===== src/rtl/fifo_pkg.sv =====
// Shared widths and types for the dual-port-RAM FIFO controller.
package fifo_pkg;

   localparam int unsigned ADDR_W = 8;
   localparam int unsigned DATA_W = 8;
   localparam int unsigned DEPTH  = 2 ** ADDR_W;

   typedef logic [ADDR_W-1:0] addr_t;
   typedef logic [DATA_W-1:0] data_t;
   typedef logic [ADDR_W:0]   cnt_t;
   typedef logic [ADDR_W+1:0] lvl_t;

endpackage


===== src/rtl/fifo_out_buf.sv =====
// Two-entry output buffer behind the RAM read port. Entry 0 is the head.
module fifo_out_buf #(
   parameter int unsigned DATA_W = fifo_pkg::DATA_W
) (
   input  logic              clk_i,
   input  logic              rst_i,
   input  logic              cap_i,
   input  logic [DATA_W-1:0] cap_data_i,
   input  logic              pop_i,
   output logic              valid_o,
   output logic [DATA_W-1:0] data_o,
   output logic [1:0]        cnt_o
);

   logic [DATA_W-1:0] ent0_q, ent0_d;
   logic [DATA_W-1:0] ent1_q, ent1_d;
   logic [1:0]        cnt_q, cnt_d;

   // Next-state for entries and count; capture with pop shifts the queue.
   always_comb begin
      ent0_d = ent0_q;
      ent1_d = ent1_q;
      cnt_d  = cnt_q;
      case ({cap_i, pop_i})
         2'b10: begin
            if (cnt_q == 2'd0) begin
               ent0_d = cap_data_i;
            end else begin
               ent1_d = cap_data_i;
            end
            cnt_d = cnt_q + 2'd1;
         end
         2'b01: begin
            ent0_d = ent1_q;
            cnt_d  = cnt_q - 2'd1;
         end
         2'b11: begin
            if (cnt_q == 2'd1) begin
               ent0_d = cap_data_i;
            end else begin
               ent0_d = ent1_q;
               ent1_d = cap_data_i;
            end
         end
         default: ;
      endcase
   end

   // Buffer state; entries clear on reset so the head reads zero.
   always_ff @(posedge clk_i) begin
      if (rst_i) begin
         ent0_q <= '0;
         ent1_q <= '0;
         cnt_q  <= '0;
      end else begin
         ent0_q <= ent0_d;
         ent1_q <= ent1_d;
         cnt_q  <= cnt_d;
      end
   end

   // Head presentation.
   always_comb begin
      valid_o = (cnt_q != 2'd0);
      data_o  = ent0_q;
      cnt_o   = cnt_q;
   end

endmodule


===== src/rtl/dpram_fifo_ctrl.sv =====
// FIFO controller driving a 256x8 dual-port RAM: port A writes, port B reads,
// with a two-entry buffer absorbing the RAM's registered read latency.
module dpram_fifo_ctrl #(
   parameter int unsigned ADDR_W    = fifo_pkg::ADDR_W,
   parameter int unsigned DATA_W    = fifo_pkg::DATA_W,
   parameter int unsigned AFULL_LVL = 240
) (
   input  logic              clk_i,
   input  logic              rst_i,
   input  logic              in_valid_i,
   input  logic [DATA_W-1:0] in_data_i,
   output logic              in_ready_o,
   output logic              out_valid_o,
   output logic [DATA_W-1:0] out_data_o,
   input  logic              out_ready_i,
   output logic [ADDR_W+1:0] level_o,
   output logic              afull_o,
   output logic              wea_o,
   output logic              rea_o,
   output logic [ADDR_W-1:0] addra_o,
   output logic [DATA_W-1:0] dia_o,
   output logic              web_o,
   output logic              reb_o,
   output logic [ADDR_W-1:0] addrb_o,
   output logic [DATA_W-1:0] dib_o,
   input  logic [DATA_W-1:0] dob_i
);

   localparam int unsigned   Depth   = 2 ** ADDR_W;
   localparam logic [ADDR_W:0] CntFull = (ADDR_W + 1)'(Depth);

   logic [ADDR_W-1:0] wptr_q, wptr_d;
   logic [ADDR_W-1:0] rptr_q, rptr_d;
   logic [ADDR_W:0]   ram_cnt_q, ram_cnt_d;
   logic              rd_pend_q;
   logic              push, pop, rd_issue;
   logic [1:0]        buf_cnt;
   logic [2:0]        occ;

   fifo_out_buf #(
      .DATA_W (DATA_W)
   ) u_out_buf (
      .clk_i      (clk_i),
      .rst_i      (rst_i),
      .cap_i      (rd_pend_q),
      .cap_data_i (dob_i),
      .pop_i      (pop),
      .valid_o    (out_valid_o),
      .data_o     (out_data_o),
      .cnt_o      (buf_cnt)
   );

   // Handshakes and read issue; a read is issued only if its word is sure to fit.
   always_comb begin
      in_ready_o = (ram_cnt_q != CntFull);
      push       = in_valid_i & in_ready_o;
      pop        = out_valid_o & out_ready_i;
      occ        = {1'b0, buf_cnt} + {2'b00, rd_pend_q} - {2'b00, pop};
      rd_issue   = (ram_cnt_q != '0) && (occ < 3'd2);
   end

   // Pointer and occupancy next-state.
   always_comb begin
      wptr_d    = wptr_q + ADDR_W'(push);
      rptr_d    = rptr_q + ADDR_W'(rd_issue);
      ram_cnt_d = ram_cnt_q;
      case ({push, rd_issue})
         2'b10:   ram_cnt_d = ram_cnt_q + 1'b1;
         2'b01:   ram_cnt_d = ram_cnt_q - 1'b1;
         default: ;
      endcase
   end

   // Controller state; reset drops any read in flight.
   always_ff @(posedge clk_i) begin
      if (rst_i) begin
         wptr_q    <= '0;
         rptr_q    <= '0;
         ram_cnt_q <= '0;
         rd_pend_q <= 1'b0;
      end else begin
         wptr_q    <= wptr_d;
         rptr_q    <= rptr_d;
         ram_cnt_q <= ram_cnt_d;
         rd_pend_q <= rd_issue;
      end
   end

   // RAM strobes and occupancy outputs.
   always_comb begin
      wea_o   = push;
      rea_o   = 1'b0;
      addra_o = wptr_q;
      dia_o   = in_data_i;
      web_o   = 1'b0;
      reb_o   = rd_issue;
      addrb_o = rptr_q;
      dib_o   = '0;
      level_o = {1'b0, ram_cnt_q} + (ADDR_W + 2)'(rd_pend_q) + (ADDR_W + 2)'(buf_cnt);
      afull_o = (level_o >= (ADDR_W + 2)'(AFULL_LVL));
   end

endmodule


===== config.mk =====
export PLATFORM = asap7
export DESIGN_NAME = dpram_fifo_ctrl
export DESIGN_NICKNAME = d
export VERILOG_FILES = /design/src/rtl/fifo_pkg.sv /design/src/rtl/fifo_out_buf.sv /design/src/rtl/dpram_fifo_ctrl.sv
export SDC_FILE = /design/constraint.sdc
export NUM_CORES = 1
export LEC_CHECK = 0
export BUFFER_PORTS_ARGS = -buffer_cell BUFx2_ASAP7_75t_R
export CELL_PAD_IN_SITES_DETAIL_PLACEMENT = 0
export CELL_PAD_IN_SITES_GLOBAL_PLACEMENT = 1
export CORE_MARGIN = 0.75
export CORE_UTILIZATION = 42
export CORNER = BC
export CTS_BUF_LIST = BUFx4_ASAP7_75t_R
export DETAILED_ROUTE_END_ITERATION = 7
export GPL_ROUTABILITY_DRIVEN = 1
export PLACE_DENSITY_LB_ADDON = 0.1
export REMOVE_ABC_BUFFERS = 1
export SYNTH_ARGS = -nofsm -noshare
export SYNTH_HDL_FRONTEND = slang
export SYNTH_SLANG_ARGS = --single-unit

===== constraint.sdc =====
# times in ps, capacitances in fF
create_clock -name clk_i -period 450 [get_ports clk_i]
set_input_delay 22.5 -clock clk_i [delete_from_list [all_inputs] [get_ports clk_i]]
set_output_delay 22.5 -clock clk_i [all_outputs]
set_load 5 [all_outputs]

* Word-level counts from Yosys, hierarchy flattened
Cells that the tools add are included.
Word-level totals: register bits 44, input port bits 20
Operators by class: add/sub/neg operators 10, $lt $le $gt $ge 2, eq/ne operators 10, multiplexer cells 8, bitwise gates (word level) 2, reduce and logical (&&, ||, !) cells 10
Operator list (count):
- $mux W8 | 4
- $pmux W8 S3 | 1
- $pmux W9 S2 | 1
- $add A8 B1 Y8 | 2
- $pmux W8 S2 | 1
- $add A10 B2 Y10 | 1
- $add A9 B1 Y10 | 1
- $ge A10 B8 Y1 const B | 1
- $add A9 B1 Y9 const B | 1
- $ne A9 B9 Y1 const B | 1
- $reduce_bool A9 Y1 | 1
- $sub A9 B1 Y9 const B | 1
- $reduce_bool A2 Y1 | 4
- $eq A2 B1 Y1 const B | 3
- $eq A2 B2 Y1 const B | 3
- $ne A2 B2 Y1 const B | 2
- $pmux W2 S2 | 1
- $add A2 B1 Y3 | 1
- $lt A3 B2 Y1 const B | 1
- $reduce_and A3 Y1 | 1
- $reduce_bool A3 Y1 | 1
- $sub A3 B1 Y3 | 1
- $add A2 B1 Y2 const B | 1
- $and A1 B1 Y1 | 2
- other kinds (5) | 5

* Longest topological paths before layout
Gate-level depths: netlist of the first run.
depth after elaboration 7, depth in mapped cells 15, depth with buffers taken out 13

* Hierarchy
A second synthesis of the first run with hierarchy kept.
Unflattened totals: cells, all modules 327, area total of the unflattened synthesis 39.045 sq um
Modules (own cells, without submodules):
- dpram_fifo_ctrl | times used 1, cells each 238, area an instance 27.265 sq um, sequential area each 7.582 sq um
- fifo_out_buf | times used 1, cells each 89, area an instance 11.781 sq um, sequential area each 5.249 sq um

* Worst setup path before layout of the first run
No wires, ideal clock.
kind register to register, start register ram_cnt_q[6], end register ram_cnt_q[5], setup time 15.0 ps, arrival time 324.2 ps, required time 435.0 ps, path slack 110.7 ps, stages on the path, launching flop included 16, buffers on the path 2, path through DFFHQNx1 BUFx6f AND4x1 BUFx6f AOI21x1 OR3x2 INVx4 FAx1 INVx1 FAx1 OR3x1 INVx1 OA31x2 OA22x2 XNOR2x2 AND2x2
On the way: cells in the longest elaborated chain, start to end 4, elaborated cells between the ends (all ways) 8, those cells by class 3 x eq/ne; 1 x mux; 1 x bitwise; 3 x reduce/logical
Ends and longest elaborated chain:
- start: declaration | line dpram_fifo_ctrl.sv:34 | logic [ADDR_W:0] ram_cnt_q, ram_cnt_d;
- start signal: assignment | line dpram_fifo_ctrl.sv:84 | ram_cnt_q <= ram_cnt_d;
- $ne A9 B9 Y1 or $reduce_bool A9 Y1 (tied branches) | line dpram_fifo_ctrl.sv:55, dpram_fifo_ctrl.sv:59
- $and A1 B1 Y1 or $logic_and A1 B1 Y1 (tied branches) | line dpram_fifo_ctrl.sv:56, dpram_fifo_ctrl.sv:59
- $eq A2 B1 Y1 or $eq A2 B2 Y1 (tied branches) | line dpram_fifo_ctrl.sv:67 | case ({push, rd_issue})
- $pmux W9 S2 or $reduce_bool A2 Y1 (tied branches)
Several ways; a longest one is shown, not always the timed one. A chain may end at the register's enable or synchronous reset.

* Worst setup path in the final report of the first run
start register ram_cnt_q[5], end register ram_cnt_q[5]
On the way: cells in the longest elaborated chain, start to end 4, elaborated cells between the ends (all ways) 10, those cells by class 2 x add/sub; 3 x eq/ne; 1 x mux; 1 x bitwise; 3 x reduce/logical
Ends and longest elaborated chain:
- branches (longest 4 deep; another with $sub A9 B1 Y9)
Several ways; the timed one is not identified.

==> results.md, run 1 <==
- Final setup skew: 2.91 ps
- Die Area: 124 sq um
- Slew HR: 0.380
- Worst R2R End: ram_cnt_q[5]
- Vias in the first global route: 2,650
- Final Slew Violations: 0
- Power Dens Cells: 20,900 mW/mm^2
- Post-synthesis async set-or-reset flop share: 0
- First-pass GRT wire length: 1.13 mm
- Max Root-Sink Buffers: 2
- Max_cap viols: 0
- Post-synthesis cell area: 38.9 sq um
- DR vias: 2,667
- DRC Markers: 0
- R2R setup slack: 80 ps
- Critical path type: register to register
- Setup repair after global routing missed its margin: false
- Slew @ Worst Pin: 199 ps
- Final min period: 370 ps
- Yosys top cell by area: DFFHQNx1
- CTS tree: built
- Max IR drop VDD: 4500 uV
- Unique masters post-synth: 39
- First-pass iteration count of the detailed router: 2
- Die Ht: 11.1 microns
- Share of cells above drive strength 1: 0.413
- CTS H-tree lvls: 2
- # diodes: 0
- Core area: 90.8 sq um
- Detail Placement HPWL: 484 microns
- Gates resized, CTS repair: 0
- Antenna viol nets, final: 0
- Gpl congestion: 0.532
- CTS root buffer: BUFx4
- Clk sinks: 44
- Fill cells: 537
- Final hold violations: 0
- CP max-delay cell: DFFHQNx1
- #FFs+latches synth: 44
- Leak: 0.0275 uW
- # IOs: 77
- Initial Util: 0.429
- Sum Neg Setup Slack: 0 ps
- RR Startpoint: ram_cnt_q[5]
- Clock Pin Slew Worst Setup and Hold Paths: 21 ps
- Global route overflow: 0
- Largest cells by area after synthesis: DFFHQNx1, NAND2x1, BUFx2, OA211x2, INVx1
- Final nets: 386
- WL per Instance: 1.55 microns
- Largest stage delay on the critical path: 61 ps
- CP arrival: 408 ps
- Area delta synth->final: 11.3%
- WHS Endpoint: addra_o[1]
- Yosys warning total: 1
- Min Hold Slack: 0.971 ps
- Worst EP required: 488 ps
- Worst skew pair latency: 43 ps
- Critical path peak fanout: 9
- IO buf count: 50
- Chip width: 11.1 microns
- Worst hold stages: 3
- Total wire length: 672 microns
- Crit path launch type: register
- Crit path from: ram_cnt_q[5]
- Final setup fails: 0
- Num rows: 35
- Number of clock buffers inserted by TritonCTS: 5
- Top achievable clock speed: 2.70 GHz
- Worst-path cell chain: AND4x1 -> AOI21x1 -> OR3x2 -> INVx4 -> FAx1 -> INVx1 -> FAx1 -> OR3x1 -> INVx1 -> OA31x2 -> OA22x2 -> XNOR2x2 -> AND2x2
- Period Utilization, post-route: 0.823
- Worst Hold Launch: rst_i
- Post-synth top flop: DFFHQNx1
- Largest net degree at the start of global routing: 42
- Outcome: complete, no violations
- 1st-iter DRT viols: 54
- Reg2Reg Depth: 13
- Post-CTS Setup Repair Bufs: 0
- Post-synthesis sequential area ratio: 0.330
- Mapped Cells: 323
- GR Util All Layers: 0.0687
- Worst min-delay path category: input port to register
- Post-synthesis area per instance: 0.121 sq um
- Yosys top cell area share: 0.330
- Crit. End Element: register
- Vias per cell: 6.16
metal layers:
metal	vias to the layer above	track usage	wire length (microns)
M1	1098	-	-
M2	1379	0.157	280
M3	137	0.128	297
M4	45	0.0262	60
M5	8	0.0224	30
M6	0	0.00531	3
M7	-	0	0
layout by cell type (no fill, tap or decap), types with 4 or more instances in the layout:
master	instances
AND2x2	10
AND3x1	17
AND4x2	4
AO21x1	7
AOI21x1	6
BUFx2	60
BUFx4	5
DFFHQNx1	44
FAx1	4
INVx1	45
NAND2x1	33
NOR2x1	14
OA211x2	19
OA21x2	11
OAI21x1	8
OR2x2	11
OR3x1	13
TIELOx1	10
XNOR2x2	11
logic make-up after synthesis:
group | share of synthesized area
compound gates | 0.176
xor+xnor | 0.0536
fa+ha+maj | 0.0210
buf+inv | 0.136
flops | 0.330
other cells | 0.00112
simple gates | 0.282
state kept, by name, indices dropped and copies added, names as in the netlist:
register and count:
addra_o 8, rd_pend_q 1, addrb_o 8, u_out_buf.ent1_q 8, ram_cnt_q 9, u_out_buf.cnt_o 2
u_out_buf.data_o 8
critical path, delay by kind of cell (launching register included):
family                   cells  cell delay (ps)
AND/OR/NAND/NOR              4              120
flip-flops                   1               61
adder cells (fa/ha/maj)      2               60
AO/OA/AOI/OAI                3               58
buffers and inverters        3               42
XOR/XNOR                     1               20
Yosys cell counts, types with 3 or more instances:
cell,instances
AND2x2,10
AND3x1,17
AND4x2,4
AND5x1,3
AO21x1,7
AOI21x1,6
BUFx2,31
BUFx6f,6
DFFHQNx1,44
FAx1,4
INVx1,45
NAND2x1,33
NOR2x1,14
OA211x2,19
OA21x2,11
OAI21x1,8
OR2x2,11
OR3x1,13
OR3x2,3
XNOR2x2,11
repair_timing:
| action | 4_1_cts | 5_1_grt |
|---|---|---|
| hold buffers | 10 | 0 |
| setup endpoints to repair | 0 | 0 |
| hold endpoints to repair | 11 | 0 |
power by group:
part	switching, uW	leakage [uW]	internal, uW
combinational	306	0.0198	251
clock	52.9	0.000544	30.6
sequential	49.6	0.00718	215
area by class of cell:
class | count | area, sq um | share of cell area
flip-flops and latches | 44 | 12.8 | 0.296
inverters | 46 | 2.06 | 0.0475
tie cells | 10 | 0.437 | 0.0101
multi-input cells | 194 | 20.7 | 0.479
repair buffers | 61 | 4.46 | 0.103
well taps | 70 | 2.04 | 0.0471
clock buffers | 5 | 0.510 | 0.0118
clock inverters | 3 | 0.233 | 0.00539
worst max-delay path by stage:
stage / end / slack (ps) / cells past startpoint
6_report: ram_cnt_q[5] / 80 / 13
5_1_grt: ram_cnt_q[5] / 63 / 13
4_1_cts: ram_cnt_q[5] / 81 / 13
3_5_place_dp: ram_cnt_q[5] / 76 / 13
3_3_place_gp: ram_cnt_q[5] / 81 / 13
2_1_floorplan: ram_cnt_q[5] / 95 / 13
through the flow:
step | setup WS (ps) | util | total power (uW) | cells | area (sq um)
after floorplan | 95.1 | - | 740 | 294 | 36.1
after global placement | 81.4 | 0.461 | 829 | 415 | 41.8
after detailed placement | 76.4 | 0.461 | 828 | 415 | 41.8
after CTS | 80.6 | 0.477 | 911 | 433 | 43.3
after global routing | 63.0 | 0.477 | 941 | 433 | 43.3
final | 79.7 | 0.477 | 906 | 433 | 43.3
(Power assumes the default switching activity.)
==> inputs of run 2 (changes only) <==
Settings changed: CORE_UTILIZATION 42 to 38.
Clock period 450 ps to 340 ps, I/O delays scaled along.
==> results.md, run 2 (same netlist as run 1, synthesis figures left out) <==
- Worst EP required: 323 ps
- First-pass GRT wire length: 1.14 mm
- Initial Util: 0.386
- Area delta synth->final: 14.0%
- Total power: 1240 uW
- Outcome: complete, no violations
- Final setup skew: 2.70 ps
- Detail Placement HPWL: 525 microns
- Max Root-Sink Buffers: 2
- CTS H-tree lvls: 2
- Number of clock buffers inserted by TritonCTS: 5
- CTS tree: built
- CP max-delay cell: DFFHQNx1
- Crit. End Element: primary output
- M2 WL: 308 microns
- Share of cells above drive strength 1: 0.430
- # diodes: 0
- Max_cap viols: 0
- Slew @ Worst Pin: 132 ps
- CTS root buffer: BUFx4
- Placed cells: 430
- Clock Pin Slew Worst Setup and Hold Paths: 21 ps
- Total wire length: 697 microns
- Vias in the first global route: 2,574
- Period Utilization, post-route: 0.959
- Clk sinks: 44
- Antenna viol nets, final: 0
- Critical path peak fanout: 5
- Register area: 12.8 sq um
- Top achievable clock speed: 3.07 GHz
- Setup repair after global routing missed its margin: false
- GR Util All Layers: 0.0632
- Largest stage delay on the critical path: 44 ps
- Gpl congestion: 0.519
- 1st-iter DRT viols: 26
- Most frequent cells in the layout: BUFx2, INVx1, DFFHQNx1, NAND2x1, OA211x2
- Final min period: 326 ps
- Vias per cell: 6.11
- Final Slew Violations: 0
- DR vias: 2,737
- Chip width: 11.6 microns
- M3 Wirelength: 314 microns
- Power Dens Cells: 27,900 mW/mm^2
- Critical path type: register to primary output
- Finished Layout Cells: 448
- WL per Instance: 1.56 microns
- Fill cells: 564
- Post-CTS Setup Repair Bufs: 0
- # IOs: 77
- CP arrival: 309 ps
- Final nets: 397
- Die Area: 135 sq um
- Most common cell after layout, fill and taps aside: BUFx2
- Num rows: 37
- Core area: 101 sq um
- DRC Markers: 0
- First-pass iteration count of the detailed router: 3
- Max Used Layer: M6
- Global route overflow: 0
- IO buf count: 50
- Final setup fails: 0
- Leak: 0.0287 uW
- Max reg flops: 9
- Max IR drop VDD: 6190 uV
- Worst min-delay path category: input port to register
- Worst skew pair latency: 43 ps
- Largest net degree at the start of global routing: 29
- Footprint of the multi-input gates: 20.7 sq um
- Worst-path cell chain: BUFx3 -> INVx1 -> FAx1 -> INVx1 -> FAx1 -> OR3x1 -> OR2x2 -> OR3x2 -> XOR2x2 -> BUFx2
- Hold buffer count at cts: 10
- M4 wire len: 42 microns
- Register with the most flip-flops: ram_cnt_q
- Slew HR: 0.587
- Die Ht: 11.6 microns
- Crit path launch type: register
- Gates resized, CTS repair: 0
- Final hold violations: 0
## run 2: cell count changes in the layout (fill, tap and decap cells not counted), sizes merged
cell | previous run | this run
BUF | 66 | 77
## run 2: worst paths after layout
check	start	end	slack, ps	cells after the start
max reg2reg	u_out_buf.cnt_o[1]	ram_cnt_q[5]	17	13
max	u_out_buf.cnt_o[0]	level_o[7]	14	10
min reg2reg	addrb_o[1]	addrb_o[1]	48	2
min	rst_i	u_out_buf.cnt_o[1]	3	4
## run 2: layout make-up
| type | instances | share of cell area |
|---|---|---|
| Sequential cell | 44 | 0.289 |
| Tap cell | 74 | 0.0486 |
| Clock inverter | 3 | 0.00525 |
| Timing Repair Buffer | 72 | 0.122 |
| Inverter | 46 | 0.0463 |
| Tie cell | 10 | 0.00985 |
| Clock buffer | 5 | 0.0115 |
| Multi-Input combinational cell | 194 | 0.467 |
## run 2: critical path: cells and delay by family, from the launching register on
kind / cells / cell delay [ps]
buffers and inverters: 4 / 68
AND/OR/NAND/NOR: 3 / 88
flip-flops: 1 / 44
adder cells (fa/ha/maj): 2 / 40
XOR/XNOR: 1 / 24
## run 2: power by group
part           switching (uW)  leakage, uW  internal (uW)
combinational             448       0.0210            362
clock                    69.1     0.000544           40.5
sequential               34.0      0.00718            285
## run 2: routing by layer
layer / up-vias / track usage
M5: 8 / 0.0190
M4: 43 / 0.0222
M1: 1119 / -
M3: 98 / 0.117
M6: 0 / 0.00476
M2: 1469 / 0.150
M7: - / 0
## run 2: stage by stage
| stage | util | hold slack, ps | instance area, sq um | setup slack, ps | setup TNS [ps] |
|---|---|---|---|---|---|
| 6_report | 0.440 | 2.83 | 44.4 | 14.0 | 0 |
| 5_1_grt | 0.440 | 2.82 | 44.4 | 2.01 | 0 |
| 4_1_cts | 0.440 | 2.20 | 44.4 | 11.8 | 0 |
| 3_5_place_dp | 0.425 | 30.1 | 42.9 | 13.2 | 0 |
| 3_3_place_gp | 0.425 | 30.1 | 42.9 | 17.7 | 0 |
| 2_1_floorplan | - | 11.7 | 36.1 | -14.9 | -17.6 |
